This run uses the ASAP7 PDK with modified .lib files. The gates' delay, capacitance and power values were changed, so the results differ from those of the original ASAP7. The other PDK files (.lef, .gds, wire RC) are unchanged.

**config.mk**
```make
export PLATFORM = asap7
export DESIGN_NAME = mult_ctrl_flat
export DESIGN_NICKNAME = d
export VERILOG_FILES = /design/src/rtl/mult_ctrl_if.sv /design/src/rtl/mult_ctrl.sv /design/src/flat_wrapper.sv
export SDC_FILE = /design/constraint.sdc
export NUM_CORES = 1
export LEC_CHECK = 0
export BUFFER_PORTS_ARGS = -buffer_cell BUFx4_ASAP7_75t_R
export CORE_ASPECT_RATIO = 0.9
export CORE_UTILIZATION = 58
export CORNER = WC
export DETAILED_ROUTE_END_ITERATION = 7
export GPL_TIMING_DRIVEN = 1
export PLACE_DENSITY = 0.84
export SETUP_SLACK_MARGIN = 5.0
export SYNTH_ARGS = -nofsm -noshare
export SYNTH_HDL_FRONTEND = slang
export SYNTH_SLANG_ARGS = --single-unit
export WC_NLDM_LIB_FILES = /design/modified/asap7sc7p5t_AO_RVT_SS_nldm_211120.lib /design/modified/asap7sc7p5t_INVBUF_RVT_SS_nldm_220122.lib /design/modified/asap7sc7p5t_OA_RVT_SS_nldm_211120.lib /design/modified/asap7sc7p5t_SIMPLE_RVT_SS_nldm_211120.lib /design/modified/asap7sc7p5t_SEQ_RVT_SS_nldm_220123.lib
```
**constraint.sdc**
```tcl
# times in ps, capacitances in fF
create_clock -name clk -period 600 [get_ports clk]
set_input_delay 90 -clock clk [delete_from_list [all_inputs] [get_ports clk]]
set_output_delay 90 -clock clk [all_outputs]
set_load 0.5 [all_outputs]
```
**src/rtl/mult_ctrl_if.sv**
```systemverilog
// Bundle between the execute stage, mult_ctrl and the attached signed multiplier.
// slave is the mult_ctrl side; master is the execute stage plus multiplier side.
interface mult_ctrl_if;
  logic        start;
  logic        madd;
  logic [31:0] op_a;
  logic [31:0] op_b;
  logic [31:0] mul_a;
  logic [31:0] mul_b;
  logic [31:0] mul_lo;
  logic [31:0] mul_hi;
  logic        mthi_we;
  logic        mtlo_we;
  logic [31:0] wdata;
  logic        rd_req;
  logic [31:0] hi;
  logic [31:0] lo;
  logic        busy;
  logic        done;
  logic        stall;

  modport slave (
    input  start, madd, op_a, op_b, mul_lo, mul_hi, mthi_we, mtlo_we, wdata, rd_req,
    output mul_a, mul_b, hi, lo, busy, done, stall
  );

  modport master (
    output start, madd, op_a, op_b, mul_lo, mul_hi, mthi_we, mtlo_we, wdata, rd_req,
    input  mul_a, mul_b, hi, lo, busy, done, stall
  );
endinterface

```
**src/rtl/mult_ctrl.sv**
```systemverilog
// HI/LO control stage in front of a fixed-latency signed 32x32 multiplier.
// Holds operands for MULT_LATENCY edges, then overwrites or accumulates {hi,lo}.
module mult_ctrl #(
  parameter int MULT_LATENCY = 32
) (
  input  logic        clk,
  input  logic        rst_n,
  mult_ctrl_if.slave  bus
);
  localparam int CNT_W = 8;

  typedef enum logic [1:0] {IDLE, RUN, DONE} state_e;

  state_e      state_q, state_d;
  logic [CNT_W-1:0] cnt_q, cnt_d;
  logic        acc_q, acc_d;
  logic [31:0] mul_a_q, mul_a_d;
  logic [31:0] mul_b_q, mul_b_d;
  logic [31:0] hi_q, hi_d;
  logic [31:0] lo_q, lo_d;
  logic [63:0] sum;

  assign sum = {hi_q, lo_q} + {bus.mul_hi, bus.mul_lo};

  always_ff @(posedge clk or negedge rst_n) begin
    if (!rst_n) begin
      state_q <= IDLE;
      cnt_q   <= '0;
      acc_q   <= 1'b0;
      mul_a_q <= '0;
      mul_b_q <= '0;
      hi_q    <= '0;
      lo_q    <= '0;
    end else begin
      state_q <= state_d;
      cnt_q   <= cnt_d;
      acc_q   <= acc_d;
      mul_a_q <= mul_a_d;
      mul_b_q <= mul_b_d;
      hi_q    <= hi_d;
      lo_q    <= lo_d;
    end
  end

  always_comb begin
    state_d = state_q;
    cnt_d   = cnt_q;
    acc_d   = acc_q;
    mul_a_d = mul_a_q;
    mul_b_d = mul_b_q;
    hi_d    = hi_q;
    lo_d    = lo_q;
    case (state_q)
      RUN: begin
        // start/MTHI/MTLO are dropped here; operands stay frozen for the multiplier
        if (cnt_q != '0) begin
          cnt_d = cnt_q - 1'b1;
        end else begin
          if (acc_q) {hi_d, lo_d} = sum;
          else       {hi_d, lo_d} = {bus.mul_hi, bus.mul_lo};
          state_d = DONE;
        end
      end
      default: begin
        if (bus.mthi_we) hi_d = bus.wdata;
        if (bus.mtlo_we) lo_d = bus.wdata;
        if (bus.start) begin
          mul_a_d = bus.op_a;
          mul_b_d = bus.op_b;
          acc_d   = bus.madd;
          cnt_d   = CNT_W'(MULT_LATENCY - 1);
          state_d = RUN;
        end else begin
          state_d = IDLE;
        end
      end
    endcase
  end

  assign bus.mul_a = mul_a_q;
  assign bus.mul_b = mul_b_q;
  assign bus.hi    = hi_q;
  assign bus.lo    = lo_q;
  assign bus.busy  = (state_q == RUN);
  assign bus.done  = (state_q == DONE);
  assign bus.stall = bus.rd_req & bus.busy;
endmodule

```
**src/flat_wrapper.sv**
```systemverilog
// flat-port wrapper written by rule: the top's interface ports become plain ports
module mult_ctrl_flat 
#(
  parameter int MULT_LATENCY = 32
)
  (clk, rst_n, bus_start, bus_madd, bus_op_a, bus_op_b, bus_mul_lo, bus_mul_hi, bus_mthi_we, bus_mtlo_we, bus_wdata, bus_rd_req, bus_mul_a, bus_mul_b, bus_hi, bus_lo, bus_busy, bus_done, bus_stall);
  mult_ctrl_if bus_i ();
  input  logic clk;
  input  logic rst_n;
  input wire logic [$bits(bus_i.start)-1:0] bus_start;
  input wire logic [$bits(bus_i.madd)-1:0] bus_madd;
  input wire logic [$bits(bus_i.op_a)-1:0] bus_op_a;
  input wire logic [$bits(bus_i.op_b)-1:0] bus_op_b;
  input wire logic [$bits(bus_i.mul_lo)-1:0] bus_mul_lo;
  input wire logic [$bits(bus_i.mul_hi)-1:0] bus_mul_hi;
  input wire logic [$bits(bus_i.mthi_we)-1:0] bus_mthi_we;
  input wire logic [$bits(bus_i.mtlo_we)-1:0] bus_mtlo_we;
  input wire logic [$bits(bus_i.wdata)-1:0] bus_wdata;
  input wire logic [$bits(bus_i.rd_req)-1:0] bus_rd_req;
  output wire logic [$bits(bus_i.mul_a)-1:0] bus_mul_a;
  output wire logic [$bits(bus_i.mul_b)-1:0] bus_mul_b;
  output wire logic [$bits(bus_i.hi)-1:0] bus_hi;
  output wire logic [$bits(bus_i.lo)-1:0] bus_lo;
  output wire logic [$bits(bus_i.busy)-1:0] bus_busy;
  output wire logic [$bits(bus_i.done)-1:0] bus_done;
  output wire logic [$bits(bus_i.stall)-1:0] bus_stall;
  assign bus_i.start = bus_start;
  assign bus_i.madd = bus_madd;
  assign bus_i.op_a = bus_op_a;
  assign bus_i.op_b = bus_op_b;
  assign bus_i.mul_lo = bus_mul_lo;
  assign bus_i.mul_hi = bus_mul_hi;
  assign bus_i.mthi_we = bus_mthi_we;
  assign bus_i.mtlo_we = bus_mtlo_we;
  assign bus_i.wdata = bus_wdata;
  assign bus_i.rd_req = bus_rd_req;
  assign bus_mul_a = bus_i.mul_a;
  assign bus_mul_b = bus_i.mul_b;
  assign bus_hi = bus_i.hi;
  assign bus_lo = bus_i.lo;
  assign bus_busy = bus_i.busy;
  assign bus_done = bus_i.done;
  assign bus_stall = bus_i.stall;
  mult_ctrl #(.MULT_LATENCY(MULT_LATENCY)) u_core (.clk(clk), .rst_n(rst_n), .bus(bus_i));
endmodule
```
**asap7_excerpts/config.mk**
```make
# Some lines of asap7/config.mk
# The design's config.mk overrides what is set with ?=.
export DONT_USE_CELLS          = *x1p*_ASAP7* *xp*_ASAP7*
export DONT_USE_CELLS          += SDF* ICG*
export PLACE_DENSITY ?= 0.60
export MIN_ROUTING_LAYER       ?= M2
export MIN_CLK_ROUTING_LAYER   ?= M4
export MAX_ROUTING_LAYER       ?= M7
```
**asap7_excerpts/tech.lef**
```lef
# Some lines of asap7/lef/asap7_tech_1x_201209.lef
LAYER M1
  TYPE ROUTING ;
  DIRECTION VERTICAL ;
  PITCH 0.036 ;
  WIDTH 0.018 ;
END M1
LAYER M2
  TYPE ROUTING ;
  DIRECTION HORIZONTAL ;
  WIDTH 0.018 ;
  PITCH 0.045 0.036 ;
END M2
LAYER M3
  TYPE ROUTING ;
  DIRECTION VERTICAL ;
  PITCH 0.036 ;
  WIDTH 0.018 ;
END M3
LAYER M4
  TYPE ROUTING ;
  DIRECTION HORIZONTAL ;
  PITCH 0.048 ;
  WIDTH 0.024 ;
END M4
LAYER M5
  TYPE ROUTING ;
  DIRECTION VERTICAL ;
  PITCH 0.048 ;
  WIDTH 0.024 ;
END M5
LAYER M6
  TYPE ROUTING ;
  DIRECTION HORIZONTAL ;
  PITCH 0.064 ;
  WIDTH 0.032 ;
END M6
LAYER M7
  TYPE ROUTING ;
  DIRECTION VERTICAL ;
  PITCH 0.064 ;
  WIDTH 0.032 ;
  TYPE ROUTING ;
  DIRECTION VERTICAL ;
END M7
# Some lines of asap7/lef/asap7sc7p5t_28_R_1x_220121a.lef
SITE asap7sc7p5t
  CLASS CORE ;
  SIZE 0.054 BY 0.270 ;
END asap7sc7p5t
```
**asap7_excerpts/setRC.tcl**
```tcl
# Some lines of asap7/setRC.tcl
# kohm/um and fF/um, for estimates until the routed wires are extracted.
set_layer_rc -layer M2 -resistance 4.62311E-02 -capacitance 1.84542E-01
set_layer_rc -layer M3 -resistance 3.63251E-02 -capacitance 1.53955E-01
set_layer_rc -layer M4 -resistance 2.03083E-02 -capacitance 1.89434E-01
set_layer_rc -layer M5 -resistance 1.93005E-02 -capacitance 1.71593E-01
set_layer_rc -layer M6 -resistance 1.18619E-02 -capacitance 1.76146E-01
set_layer_rc -layer M7 -resistance 1.25311E-02 -capacitance 1.47030E-01
set_wire_rc -signal -resistance 3.23151E-02 -capacitance 1.73323E-01
set_wire_rc -clock -resistance 5.13971E-02 -capacitance 1.44549E-01
```
**asap7_excerpts/modified/cells.lib**
```liberty
/* Modified .lib (not the original ASAP7 values) */
/* Excerpt of the modified library that the flow read. It holds, for a selection of cell families,
   the type with the most instances after synthesis of run 1. Some cells of the worst setup path
   after synthesis of run 1 are included. Delay tables are given for some arcs of that path, cut to
   the rows and columns near its slews and loads. Where several tables fit an arc's edges, the
   slowest sets its delay; tables that set no delay on this path are left out. Further tables are
   examples, with their first few index points only. All files have the units and conditions of the
   first. Everything else is left out. */
/* /design/modified/asap7sc7p5t_AO_RVT_SS_nldm_211120.lib (modified) */
library (asap7sc7p5t_AO_RVT_SS_nldm_211120) {
  delay_model : table_lookup;
  capacitive_load_unit (1,ff);
  leakage_power_unit : "1pW";
  time_unit : "1ps";
  voltage_unit : "1V";
  nom_voltage : 0.63;
  lu_table_template (delay_template_7x7_x1) {
    variable_1 : input_net_transition;
    variable_2 : total_output_net_capacitance;
  }
  power_lut_template (power_template_7x7_x1) {
    variable_1 : input_transition_time;
    variable_2 : total_output_net_capacitance;
  }
  cell (AO21x1_ASAP7_75t_R) {
    area : 0.08748;
    leakage_power () {
      value : 1483.88;
    }
    pin (Y) {
      direction : output;
      function : "(A1 * A2) + (B)";
      internal_power () {
        related_pin : "B";
        when : "(!A1 * !A2)";
        rise_power (power_template_7x7_x1) {
          index_1 ("5, 10");
          index_2 ("0.72, 1.44");
          values ( \
            "0.0635769, 0.0656625", \
            "0.0617353, 0.0639016" \
          );
        }
      }
    }
    pin (A1) {
      direction : input;
      capacitance : 0.514506;
    }
    pin (A2) {
      direction : input;
      capacitance : 0.528252;
    }
    pin (B) {
      direction : input;
      capacitance : 0.529141;
    }
  }
  cell (AOI211x1_ASAP7_75t_R) {
    area : 0.17496;
    pin (Y) {
      direction : output;
      function : "(!A1 * !B * !C) + (!A2 * !B * !C)";
      timing () {
        related_pin : "B";
        timing_sense : negative_unate;
        timing_type : combinational;
        when : "(!A1 * A2 * !C)";
        cell_fall (delay_template_7x7_x1) {
          index_1 ("10, 20");
          index_2 ("0.72, 1.44");
          values ( \
            "8.46384, 10.8488", \
            "10.9155, 13.3139" \
          );
        }
      }
    }
    pin (A1) {
      direction : input;
      capacitance : 0.760731;
    }
    pin (A2) {
      direction : input;
      capacitance : 0.842862;
    }
    pin (B) {
      direction : input;
      capacitance : 0.820116;
    }
    pin (C) {
      direction : input;
      capacitance : 0.904409;
    }
  }
}
/* /design/modified/asap7sc7p5t_INVBUF_RVT_SS_nldm_220122.lib (modified) */
library (asap7sc7p5t_INVBUF_RVT_SS_nldm_211120) {
  lu_table_template (delay_template_7x7_x1) {
    variable_1 : input_net_transition;
    variable_2 : total_output_net_capacitance;
  }
  cell (BUFx2_ASAP7_75t_R) {
    area : 0.0729;
    leakage_power () {
      value : 1508.72;
    }
    pin (Y) {
      direction : output;
      function : "A";
    }
    pin (A) {
      direction : input;
      capacitance : 0.56728;
    }
  }
  cell (BUFx3_ASAP7_75t_R) {
    area : 0.08748;
    pin (Y) {
      direction : output;
      function : "A";
      timing () {
        related_pin : "A";
        timing_sense : positive_unate;
        timing_type : combinational;
        cell_fall (delay_template_7x7_x1) {
          index_1 ("5, 10, 20");
          index_2 ("2.88, 5.76, 11.52");
          values ( \
            "26.2149, 31.482, 40.7539", \
            "27.7312, 32.9767, 42.2696", \
            "31.133, 36.3913, 45.6919" \
          );
        }
      }
    }
    pin (A) {
      direction : input;
      capacitance : 0.658232;
    }
  }
  cell (INVx1_ASAP7_75t_R) {
    area : 0.04374;
    leakage_power () {
      value : 848.59;
    }
    pin (Y) {
      direction : output;
      function : "!A";
      timing () {
        related_pin : "A";
        timing_sense : negative_unate;
        timing_type : combinational;
        cell_rise (delay_template_7x7_x1) {
          index_1 ("20, 40, 80, 160");
          index_2 ("0.72, 1.44, 2.88");
          values ( \
            "9.4302, 12.4179, 18.1757", \
            "12.504, 16.6322, 22.8816", \
            "16.5725, 22.3209, 30.9529", \
            "21.7063, 29.6738, 41.7351" \
          );
        }
      }
    }
    pin (A) {
      direction : input;
      capacitance : 0.729245;
    }
  }
}
/* /design/modified/asap7sc7p5t_OA_RVT_SS_nldm_211120.lib (modified) */
library (asap7sc7p5t_OA_RVT_SS_nldm_211120) {
  lu_table_template (delay_template_7x7_x1) {
    variable_1 : input_net_transition;
    variable_2 : total_output_net_capacitance;
  }
  cell (OA211x2_ASAP7_75t_R) {
    area : 0.11664;
    leakage_power () {
      value : 2671.22;
    }
    pin (Y) {
      direction : output;
      function : "(A1 * B * C) + (A2 * B * C)";
      timing () {
        related_pin : "A1";
        timing_sense : positive_unate;
        timing_type : combinational;
        cell_rise (delay_template_7x7_x1) {
          index_1 ("20, 40");
          index_2 ("1.44, 2.88");
          values ( \
            "36.2771, 41.8908", \
            "41.7427, 47.2967" \
          );
        }
      }
    }
    pin (A1) {
      direction : input;
      capacitance : 0.50682;
    }
    pin (A2) {
      direction : input;
      capacitance : 0.539171;
    }
    pin (B) {
      direction : input;
      capacitance : 0.408735;
    }
    pin (C) {
      direction : input;
      capacitance : 0.420175;
    }
  }
}
/* /design/modified/asap7sc7p5t_SIMPLE_RVT_SS_nldm_211120.lib (modified) */
library (asap7sc7p5t_SIMPLE_RVT_SS_nldm_211120) {
  lu_table_template (delay_template_7x7_x1) {
    variable_1 : input_net_transition;
    variable_2 : total_output_net_capacitance;
  }
  power_lut_template (power_template_7x7_x1) {
    variable_1 : input_transition_time;
    variable_2 : total_output_net_capacitance;
  }
  cell (AND2x2_ASAP7_75t_R) {
    area : 0.08748;
    leakage_power () {
      value : 2145.54;
    }
    pin (Y) {
      direction : output;
      function : "(A * B)";
      timing () {
        related_pin : "A";
        timing_sense : positive_unate;
        timing_type : combinational;
        cell_rise (delay_template_7x7_x1) {
          index_1 ("20, 40, 80");
          index_2 ("1.44, 2.88, 5.76");
          values ( \
            "22.9913, 27.0101, 34.1168", \
            "26.448, 30.4168, 37.5186", \
            "31.7927, 35.9409, 43.1713" \
          );
        }
      }
    }
    pin (A) {
      direction : input;
      capacitance : 0.644394;
    }
    pin (B) {
      direction : input;
      capacitance : 0.706159;
    }
  }
  cell (FAx1_ASAP7_75t_R) {
    area : 0.20412;
    pin (CON) {
      direction : output;
      function : "(!A * !B) + (!A * !CI) + (!B * !CI)";
      timing () {
        related_pin : "CI";
        timing_sense : negative_unate;
        timing_type : combinational;
        when : "(A * !B)";
        cell_fall (delay_template_7x7_x1) {
          index_1 ("10, 20");
          index_2 ("1.44, 2.88");
          values ( \
            "22.2378, 32.4292", \
            "24.7797, 34.9723" \
          );
        }
      }
    }
    pin (SN) {
      direction : output;
      function : "(A * B * !CI) + (A * !B * CI) + (!A * B * CI) + (!A * !B * !CI)";
    }
    pin (A) {
      direction : input;
      capacitance : 1.69823;
    }
    pin (B) {
      direction : input;
      capacitance : 1.85817;
    }
    pin (CI) {
      direction : input;
      capacitance : 1.41006;
    }
  }
  cell (MAJx2_ASAP7_75t_R) {
    area : 0.13122;
    leakage_power () {
      value : 1802.74;
    }
    pin (Y) {
      direction : output;
      function : "(A * B) + (A * C) + (B * C)";
    }
    pin (A) {
      direction : input;
      capacitance : 0.561439;
    }
    pin (B) {
      direction : input;
      capacitance : 1.05669;
    }
    pin (C) {
      direction : input;
      capacitance : 0.891447;
    }
  }
  cell (NAND2x1_ASAP7_75t_R) {
    area : 0.08748;
    leakage_power () {
      value : 1193.28;
    }
    pin (Y) {
      direction : output;
      function : "(!A) + (!B)";
      timing () {
        related_pin : "A";
        timing_sense : negative_unate;
        timing_type : combinational;
        cell_rise (delay_template_7x7_x1) {
          index_1 ("5, 10");
          index_2 ("0.72, 1.44, 2.88");
          values ( \
            "12.077, 15.9064, 23.4039", \
            "13.4035, 17.2658, 24.7945" \
          );
        }
      }
    }
    pin (A) {
      direction : input;
      capacitance : 1.26711;
    }
    pin (B) {
      direction : input;
      capacitance : 1.26649;
    }
  }
  cell (NOR2x1_ASAP7_75t_R) {
    area : 0.08748;
    leakage_power () {
      value : 1054.97;
    }
    pin (Y) {
      direction : output;
      function : "(!A * !B)";
      timing () {
        related_pin : "A";
        timing_sense : negative_unate;
        timing_type : combinational;
        cell_rise (delay_template_7x7_x1) {
          index_1 ("5, 10");
          index_2 ("0.72, 1.44");
          values ( \
            "13.6658, 18.2229", \
            "15.2653, 19.8562" \
          );
        }
      }
    }
    pin (A) {
      direction : input;
      capacitance : 1.04363;
    }
    pin (B) {
      direction : input;
      capacitance : 1.06078;
    }
  }
  cell (OR3x1_ASAP7_75t_R) {
    area : 0.08748;
    leakage_power () {
      value : 949.375;
    }
    pin (Y) {
      direction : output;
      function : "(A) + (B) + (C)";
      timing () {
        related_pin : "B";
        timing_sense : positive_unate;
        timing_type : combinational;
        cell_rise (delay_template_7x7_x1) {
          index_1 ("5, 10, 20");
          index_2 ("0.72, 1.44, 2.88");
          values ( \
            "12.3338, 15.3797, 21.2161", \
            "13.4671, 16.5166, 22.3583", \
            "15.6288, 18.6712, 24.5181" \
          );
        }
      }
    }
    pin (A) {
      direction : input;
      capacitance : 0.697457;
    }
    pin (B) {
      direction : input;
      capacitance : 0.648847;
    }
    pin (C) {
      direction : input;
      capacitance : 0.649508;
    }
  }
  cell (TIEHIx1_ASAP7_75t_R) {
    area : 0.04374;
    leakage_power () {
      value : 1.42194;
    }
    pin (H) {
      direction : output;
      function : "1";
    }
  }
  cell (XNOR2x2_ASAP7_75t_R) {
    area : 0.16038;
    leakage_power () {
      value : 4395.15;
    }
    pin (Y) {
      direction : output;
      function : "(A * B) + (!A * !B)";
      timing () {
        related_pin : "B";
        timing_sense : negative_unate;
        timing_type : combinational;
        when : "!A";
        cell_rise (delay_template_7x7_x1) {
          index_1 ("5, 10, 20, 40");
          index_2 ("1.44, 2.88, 5.76");
          values ( \
            "25.1257, 28.2137, 33.897", \
            "25.8529, 28.943, 34.6204", \
            "27.6007, 30.6861, 36.377", \
            "30.9191, 34.0097, 39.7777" \
          );
        }
      }
      internal_power () {
        related_pin : "B";
        when : "!A";
        rise_power (power_template_7x7_x1) {
          index_1 ("5, 10, 20");
          index_2 ("1.44, 2.88");
          values ( \
            "0.425087, 0.431152", \
            "0.421197, 0.427134", \
            "0.41736, 0.423332" \
          );
        }
      }
    }
    pin (A) {
      direction : input;
      capacitance : 1.05556;
    }
    pin (B) {
      direction : input;
      capacitance : 1.00479;
    }
  }
}
/* /design/modified/asap7sc7p5t_SEQ_RVT_SS_nldm_220123.lib (modified) */
library (asap7sc7p5t_SEQ_RVT_SS_nldm_220123) {
  lu_table_template (delay_template_7x7) {
    variable_1 : input_net_transition;
    variable_2 : total_output_net_capacitance;
  }
  power_lut_template (passive_power_template_7x1) {
    variable_1 : input_transition_time;
  }
  cell (DFFASRHQNx1_ASAP7_75t_R) {
    area : 0.37908;
    leakage_power () {
      value : 3203.51;
    }
    pin (QN) {
      direction : output;
      function : "IQN";
      timing () {
        related_pin : "CLK";
        timing_sense : non_unate;
        timing_type : rising_edge;
        cell_fall (delay_template_7x7) {
          index_1 ("5, 10");
          index_2 ("1.44, 2.88");
          values ( \
            "89.6984, 103.894", \
            "91.5516, 105.75" \
          );
        }
      }
    }
    pin (CLK) {
      direction : input;
      capacitance : 0.520778;
      internal_power () {
        when : "(!D * !RESETN * !SETN * !QN)";
        rise_power (passive_power_template_7x1) {
          index_1 ("5, 10");
          values ( \
            "0.246231, 0.244407" \
          );
        }
      }
    }
    pin (D) {
      direction : input;
      capacitance : 0.633373;
    }
    pin (RESETN) {
      direction : input;
      capacitance : 0.84483;
    }
    pin (SETN) {
      direction : input;
      capacitance : 1.23169;
    }
    ff (IQN,IQNN) {
      clear : "!SETN";
      clocked_on : "CLK";
      next_state : "!D";
      preset : "!RESETN";
    }
  }
}
```
The following results are with the modified .lib, not the original.
The excerpt's cells in the synthesized netlist of run 1:

Instances and area
* AO21x1: count 237, area 20.733 um2
* AND2x2: count 234, area 20.470 um2
* INVx1: count 169, area 7.392 um2
* XNOR2x2: count 141, area 22.614 um2
* DFFASRHQNx1: count 139, area 52.692 um2
* NAND2x1: count 78, area 6.823 um2
* BUFx2: count 60, area 4.374 um2
* OA211x2: count 57, area 6.648 um2
* OR3x1: count 45, area 3.937 um2
* MAJx2: count 26, area 3.412 um2
* AOI211x1: count 22, area 3.849 um2
* NOR2x1: count 10, area 0.875 um2
* BUFx3: count 6, area 0.525 um2
* FAx1: count 1, area 0.204 um2
* TIEHIx1: count 1, area 0.044 um2
* other types (32): count 376, area 44.950 um2
* all cells: count 1602, area 199.542 um2

Slew, load and delay along the worst setup path after synthesis of run 1:

No wires, ideal clock.

* kind: reg-to-reg
* launch clock arrival: 0.0 ps

Arc by arc
* DFFASRHQNx1: timing arc CLK -> QN, transitions rise -> fall, slew at the input 0.0 ps, fanout 3, load 2.08 fF, cell delay 94.1 ps
* INVx1: timing arc A -> Y, transitions fall -> rise, slew at the input 51.6 ps, fanout 4, load 2.09 fF, cell delay 21.4 ps
* AND2x2: timing arc A -> Y, transitions rise -> rise, slew at the input 26.5 ps, fanout 1, load 1.41 fF, cell delay 24.0 ps
* FAx1: timing arc CI -> CON, transitions rise -> fall, slew at the input 13.1 ps, fanout 2, load 1.77 fF, cell delay 25.4 ps
* INVx1: timing arc A -> Y, transitions fall -> rise, slew at the input 42.0 ps, fanout 2, load 1.26 fF, cell delay 15.9 ps
* AO221x1: timing arc B2 -> Y, transitions rise -> rise, slew at the input 18.5 ps, fanout 3, load 2.96 fF, cell delay 35.2 ps
* AND4x1: timing arc B -> Y, transitions rise -> rise, slew at the input 33.9 ps, fanout 3, load 1.73 fF, cell delay 40.2 ps
* OA211x2: timing arc A1 -> Y, transitions rise -> rise, slew at the input 26.6 ps, fanout 1, load 0.81 fF, cell delay 35.6 ps
* AOI211x1: timing arc B -> Y, transitions rise -> fall, slew at the input 15.7 ps, fanout 2, load 1.41 fF, cell delay 12.2 ps
* OA211x2: timing arc A1 -> Y, transitions fall -> fall, slew at the input 28.7 ps, fanout 1, load 0.66 fF, cell delay 43.8 ps
* BUFx3: timing arc A -> Y, transitions fall -> fall, slew at the input 17.6 ps, fanout 5, load 4.47 fF, cell delay 33.2 ps
* OAI21x1: timing arc A2 -> Y, transitions fall -> rise, slew at the input 20.8 ps, fanout 3, load 2.68 fF, cell delay 27.2 ps
* AOI21x1: timing arc A1 -> Y, transitions rise -> fall, slew at the input 44.7 ps, fanout 1, load 0.91 fF, cell delay 15.2 ps
* XNOR2x2: timing arc B -> Y, transitions fall -> rise, slew at the input 16.2 ps, fanout 2, load 1.51 fF, cell delay 27.1 ps
* AND5x1: timing arc E -> Y, transitions rise -> rise, slew at the input 12.0 ps, fanout 1, load 0.64 fF, cell delay 42.4 ps
* OR3x1: timing arc B -> Y, transitions rise -> rise, slew at the input 17.5 ps, fanout 1, load 0.63 fF, cell delay 14.7 ps

* data arrival time: 507.7 ps
* data required time: 567.2 ps
* slack: 59.5 ps

The following results are with the modified .lib, not the original.
==> results of run 1 <==
final cells by class:
type,count,area [sq um]
sequential,139,52.69
tie,139,6.080
clock inverter,12,1.108
clock buffer,18,3.485
tap,128,3.732
inverter,177,7.888
fill,1655,91.20
multi-input combinational,1215,133.6
timing repair buffer,385,37.09
path summary, 6_finish.rpt:
kind                             startpoint           endpoint  slack (ps)  cells after the start
max reg2reg                u_core.bus.lo[0]  u_core.bus.hi[18]          24                     14
max                        u_core.bus.lo[0]  u_core.bus.hi[18]          24                     14
min in group asynchronous             rst_n   u_core.bus.lo[9]           9                      3
min                          bus_mul_hi[22]  u_core.bus.hi[22]           5                      3
max in group asynchronous             rst_n   u_core.bus.lo[2]         374                      4
min reg2reg                 u_core.cnt_q[6]    u_core.cnt_q[6]          88                      2
logic make-up after synthesis:
group	after synthesis	share of synthesized area
xor+xnor	151	0.1217
buf+inv	247	0.06635
flops	139	0.2641
simple gates	536	0.2436
compound gates	501	0.2859
other cells	1	0.0002192
fa+ha+maj	27	0.01812
state kept, by name, summed over array words and instances (netlist names):
signal / flops
u_core.cnt_q: 8
u_core.bus.mul_b: 32
u_core.bus.lo: 32
u_core.state_q: 2
u_core.acc_q: 1
u_core.bus.mul_a: 32
u_core.bus.hi: 32
worst max-delay path, delay by kind of cell, from the launching register on:
kind / cells / cell delay [ps]
AND/OR/NAND/NOR: 4 / 131
adder cells (fa/ha/maj): 1 / 29
AO/OA/AOI/OAI: 6 / 211
flip-flops: 1 / 104
XOR/XNOR: 1 / 22
buffers and inverters: 2 / 44
synth_stat cells, types with 2 or more instances:
master	number
DFFASRHQNx1	139
AO31x2	9
BUFx2	60
AOI211x1	22
AND5x1	17
OR5x1	2
XNOR2x2	141
AOI22x1	3
AO21x1	237
OA211x2	57
OAI22x1	2
BUFx4	2
OAI21x1	13
AO22x1	15
AOI221x1	6
AND2x2	234
AO221x1	28
OR3x1	45
OA31x2	7
XOR2x2	5
INVx2	7
OA222x2	6
AO211x2	9
OA21x2	50
OA22x2	2
AND3x1	87
MAJx2	26
NAND3x1	5
AND4x1	15
INVx1	169
AO32x1	11
AOI21x1	22
NOR3x1	6
BUFx3	6
OR4x1	8
OR2x2	28
NOR2x1	10
XNOR2x1	5
NAND2x1	78
layer usage:
metal / track usage / routed length, um
M7: 0 / 0
M3: 0.3408 / 2917
M6: 0 / 0
M4: 0.07342 / 1085
M5: 0.05789 / 324
M2: 0.3802 / 1828
cells in the final DEF (no fill, tap or decap), types with 10 or more instances in the layout:
cell / n
BUFx4: 297
AO21x1: 236
AND2x2: 234
INVx1: 168
XNOR2x2: 141
DFFASRHQNx1: 139
TIEHIx1: 139
AND3x1: 87
BUFx2: 80
NAND2x1: 78
OA211x2: 57
OA21x2: 50
OR3x1: 45
OR2x2: 28
AO221x1: 28
MAJx2: 26
AOI21x1: 22
AOI211x1: 22
AND5x1: 17
BUFx10: 16
AND4x1: 15
AO22x1: 15
OAI21x1: 13
AO32x1: 11
NOR2x1: 10
power breakdown:
part	internal, W	total, W	switching, W
sequential	0.000140	0.000140	0.000000209
combinational	0.0000432	0.0000976	0.0000513
clock	0.0000801	0.000192	0.000112
total	0.000263	0.000430	0.000163
metrics by stage:
| step | instances | instance area, sq um | util | hold slack (ps) | power, W |
|---|---|---|---|---|---|
| floorplan | 1740 | 205.6 | - | 61.75 | 0.0001960 |
| global placement | 2114 | 236.0 | 0.7007 | 87.47 | 0.0002331 |
| detailed placement | 2114 | 236.0 | 0.7007 | 88.17 | 0.0002337 |
| CTS | 2211 | 245.5 | 0.7288 | 1.642 | 0.0004270 |
| global route | 2213 | 245.7 | 0.7293 | 1.338 | 0.0004391 |
| finish | 2213 | 245.7 | 0.7293 | 4.952 | 0.0004296 |
timing repair:
item / in CTS / in global routing
endpoints found under the hold margin: 126 / 5
hold buffers: 67 / 2
endpoints found under the setup margin: 0 / 0
==> results.sh, run 1 <==
export IMPL_outcome="completed"
export IMPL_worst_pin_slew_ps=289.5
export IMPL_avgViaCountPerCell=8.206
export IMPL_synth_async_reset_ratio=1.000
export IMPL_wl_per_cell_um=2.781
export IMPL_critPathArrivalTime_ps=670
export IMPL_peakVddDrop_mv=1.514
export IMPL_nets=2242
export IMPL_grt_first_pass_wirelength_um=9118
export IMPL_die_height_um=19.60
export IMPL_critical_path_class="register to register"
export IMPL_die_w_um=21.55
export IMPL_min_period_ps=575.6
export IMPL_worstPathCellList="INVx1 > AND2x2 > FAx1 > INVx1 > AO221x1 > AND4x1 > OR2x2 > AND3x1 > OA211x2 > AO21x1 > AO21x1 > XNOR2x1 > OA21x2 > OA31x2"
export IMPL_initialDrtViolationCount=517
export IMPL_hold_viol=0
export IMPL_ys_warn_count=1
export IMPL_slew_viol_final=0
export IMPL_cts_max_level=4
export IMPL_required_ps=694
export IMPL_synthToLayoutAreaGrowth_pct=23.11
export IMPL_leakage_nw=3362
export IMPL_end_kind="register"
export IMPL_grt_pass1_vias=16430
export IMPL_syn_avg_cell_area_sq_um=0.1246
export IMPL_vias=18160
export IMPL_netlist_top_cells_area="DFFASRHQNx1 (26%), XNOR2x2 (11%), AO21x1 (10%)"
export IMPL_rsz0062_at_grt="no"
export IMPL_yosysTopAreaCellShare=0.2641
export IMPL_cts_num_sinks=139
export IMPL_setup_ws_ps=24.43
export IMPL_grt_max_degree=73
export IMPL_diodes=0
export IMPL_num_io_pins=298
export IMPL_dieArea_sq_um=422.3
export IMPL_root_buffer="BUFx4"
export IMPL_cts_inserted_buffers=17
export IMPL_cp_slowest_cell="DFFASRHQNx1"
export IMPL_worst_path_max_fanout=6
export IMPL_yosys_area_top_type="DFFASRHQNx1"
export IMPL_core_sq_um=336.9
export IMPL_power_density_nw_per_um2=1749
export IMPL_drv_cap=0
export IMPL_fin_setup_tns_ps=0
export IMPL_gp_congestion=0.6654
export IMPL_maxSlewHeadroom=0.09534
export IMPL_cts_tree="done"
export IMPL_gr_total_overflow=0
export IMPL_num_rows=64
export IMPL_grt_usage=0.1736
export IMPL_syn_inst=1602
export IMPL_initial_utilization=0.5924
export IMPL_ys_ff_latch=139
export IMPL_start_kind="register"
export IMPL_wirelength_um=6155
export IMPL_layout_worst_path_cycle_share=0.9593
export IMPL_ys_flop_type="DFFASRHQNx1"
export IMPL_post_cts_setup_buffer_count=0
export IMPL_clock_latency_ps=127
export IMPL_fmax_mhz=1737
export IMPL_holdCritPathClass="input pin to register"
export IMPL_slowest_delay_ps=104
export IMPL_post_place_ws_ps=26.80
export IMPL_syn_area_sq_um=199.5
export IMPL_portBuffers=297
export IMPL_clk_pin_slew_ps=26
export IMPL_synth_seq_area_share=0.2641
export IMPL_ant_nets=0
export IMPL_drc_errors=0
export IMPL_ys_types=47
export IMPL_cts_buffer_depth=2
export IMPL_finalClockSkew_ps=8.860
export IMPL_drive_above_1_share=0.4806
export IMPL_first_pass_iters=4
export IMPL_setup_violations=0
export IMPL_dp_hpwl_um=4735
export IMPL_post_cts_resized=0
Power figures use the tool's default switching activity.
==> run 2, diff against run 1 <==
==> constraint.sdc (replaced) <==
# times in ps, capacitances in fF
create_clock -name clk -period 600 [get_ports clk]
set_input_delay 150 -clock clk [delete_from_list [all_inputs] [get_ports clk]]
set_output_delay 150 -clock clk [all_outputs]
set_load 0.5 [all_outputs]
The following results are with the modified .lib, not the original.
==> run 2 against run 1 <==
Against the previous run: sequential share of layout area increased by 0.24 points; flip-flop and latch count unchanged; critical path depth decreased by 10; final area decreased by 1.1%; worst hold slack improved by 12 ps; combinational power decreased by 5.3%; non-clock buffer count decreased by 52; core utilization decreased by 0.81 points; worst setup slack improved by 11 ps; die area unchanged; clock power increased by 5%; critical path type is now register to output port; largest power group unchanged.
==> results.sh, run 2 (synthesized netlist as in run 1, its figures left out) <==
export IMPL_worst_path_max_fanout=13
export IMPL_drv_cap=0
export IMPL_gr_total_overflow=0
export IMPL_layout_worst_path_cycle_share=0.9403
export IMPL_final_util=0.7212
export IMPL_initialDrtViolationCount=471
export IMPL_start_kind="register"
export IMPL_wirelength_um=6008
export IMPL_rsz0062_at_grt="no"
export IMPL_reg2reg_to="u_core.bus.hi[6]"
export IMPL_maxSlewHeadroom=0.1637
export IMPL_post_place_ws_ps=0.1508
export IMPL_diodes=0
export IMPL_synthToLayoutAreaGrowth_pct=21.75
export IMPL_gp_congestion=0.6437
export IMPL_setup_ws_ps=35.84
export IMPL_drive_above_1_share=0.4688
export IMPL_cts_buffer_depth=2
export IMPL_min_period_ps=564.2
export IMPL_core_sq_um=336.9
export IMPL_power_density_nw_per_um2=1786
export IMPL_die_w_um=21.55
export IMPL_holdCritPathClass="input pin to async pin"
export IMPL_leakage_nw=3344
export IMPL_root_buffer="BUFx4"
export IMPL_worstPathCellList="INVx1 > BUFx2 > AND3x1 > BUFx4"
export IMPL_rr_worst_depth=14
export IMPL_slowest_delay_ps=98
export IMPL_vias=17950
export IMPL_place_inst=2131
export IMPL_clock_latency_ps=126
export IMPL_outcome="completed"
export IMPL_cts_tree="done"
export IMPL_fillers=1729
export IMPL_hold_buffers=0
export IMPL_end_kind="output port"
export IMPL_ant_nets=0
export IMPL_drc_errors=0
export IMPL_critPathTopFamily="buffers and inverters"
export IMPL_finalClockSkew_ps=8.986
export IMPL_layout_common_cells="BUFx4 (297), AO21x1 (236), AND2x2 (234)"
export IMPL_nets=2190
export IMPL_fin_cells=2163
export IMPL_clk_pin_slew_ps=26
export IMPL_critical_path_class="register to output port"
export IMPL_hold_viol=0
export IMPL_slew_viol_final=0
export IMPL_die_height_um=19.60
export IMPL_grt_max_degree=68
export IMPL_first_pass_iters=4
export IMPL_cts_num_sinks=139
export IMPL_regToRegSetupSlack_ps=42
export IMPL_fin_setup_tns_ps=0
export IMPL_num_rows=64
export IMPL_cts_max_level=4
export IMPL_fmax_mhz=1773
export IMPL_r2r_start="u_core.bus.lo[0]"
export IMPL_portBuffers=297
export IMPL_grt_first_pass_wirelength_um=8879
export IMPL_worst_pin_slew_ps=267.6
export IMPL_initial_utilization=0.5924
export IMPL_critPathArrivalTime_ps=414
export IMPL_wl_per_cell_um=2.778
export IMPL_required_ps=450
export IMPL_dp_hpwl_um=4776
export IMPL_grt_usage=0.1693
export IMPL_setup_violations=0
export IMPL_cp_slowest_cell="DFFASRHQNx1"
export IMPL_final_common_cell="BUFx4"
export IMPL_path_depth=4
export IMPL_cts_inserted_buffers=17
export IMPL_avgViaCountPerCell=8.297
export IMPL_dieArea_sq_um=422.3
export IMPL_grt_pass1_vias=16060
export IMPL_num_io_pins=298
export IMPL_worst_path_buf_inv=3
export IMPL_peakVddDrop_mv=1.768
[run 2: cell count changes in the layout (fill, tap and decap cells not counted), sizes merged]
cell     before  now
BUF         403  351
CKINVDC       0    3
INV         189  188
[run 2: how the worst max path moves through the flow]
stage,from,end,slack [ps]
after floorplan,bus_mul_lo[0],u_core.bus.hi[30],30
after global placement,bus_mul_lo[0],u_core.bus.hi[28],3
after detailed placement,bus_mul_lo[0],u_core.bus.hi[28],0.2
after CTS,u_core.state_q[0],bus_busy,17
after global routing,u_core.state_q[0],bus_stall,23
final,u_core.state_q[0],bus_stall,36
[run 2: report_power, final]
group	switching (W)	internal, W
clock	0.000119	0.0000821
combinational	0.0000493	0.0000401
sequential	0.000000213	0.000140
[run 2: per-layer routing]
metal	global-route usage	share of wire	wire, um	vias up
M1	-	-	-	6274
M2	0.3665	0.30	1778	9488
M3	0.3221	0.46	2766	1881
M4	0.08725	0.19	1119	304
M5	0.05981	0.057	344	0
M6	0	0	0	0
M7	0	0	0	-
[run 2: repair_timing]
action	4_1_cts	5_1_grt
resized for setup	1	2
endpoints found under the setup margin	1	2
endpoints found under the hold margin	0	0
setup buffers	0	0
pin swaps	0	0
[run 2: cell type report]
type | count | area [sq um] | area share
Clock inverter | 14 | 2.070 | 0.008522
Inverter | 177 | 7.917 | 0.03259
Sequential cell | 139 | 52.69 | 0.2169
Clock buffer | 18 | 3.485 | 0.01434
Tap cell | 128 | 3.732 | 0.01536
Timing Repair Buffer | 333 | 33.39 | 0.1374
Tie cell | 139 | 6.080 | 0.02503
Multi-Input combinational cell | 1215 | 133.6 | 0.5498
[run 2: through the flow]
step	instance area [sq um]	hold WS, ps	power (W)
after floorplan	205.6	84.28	0.0001960
after global placement	237.3	87.95	0.0002338
after detailed placement	237.3	89.31	0.0002344
after CTS	242.9	28.47	0.0004321
after global routing	242.9	17.42	0.0004447
final	242.9	16.76	0.0004340
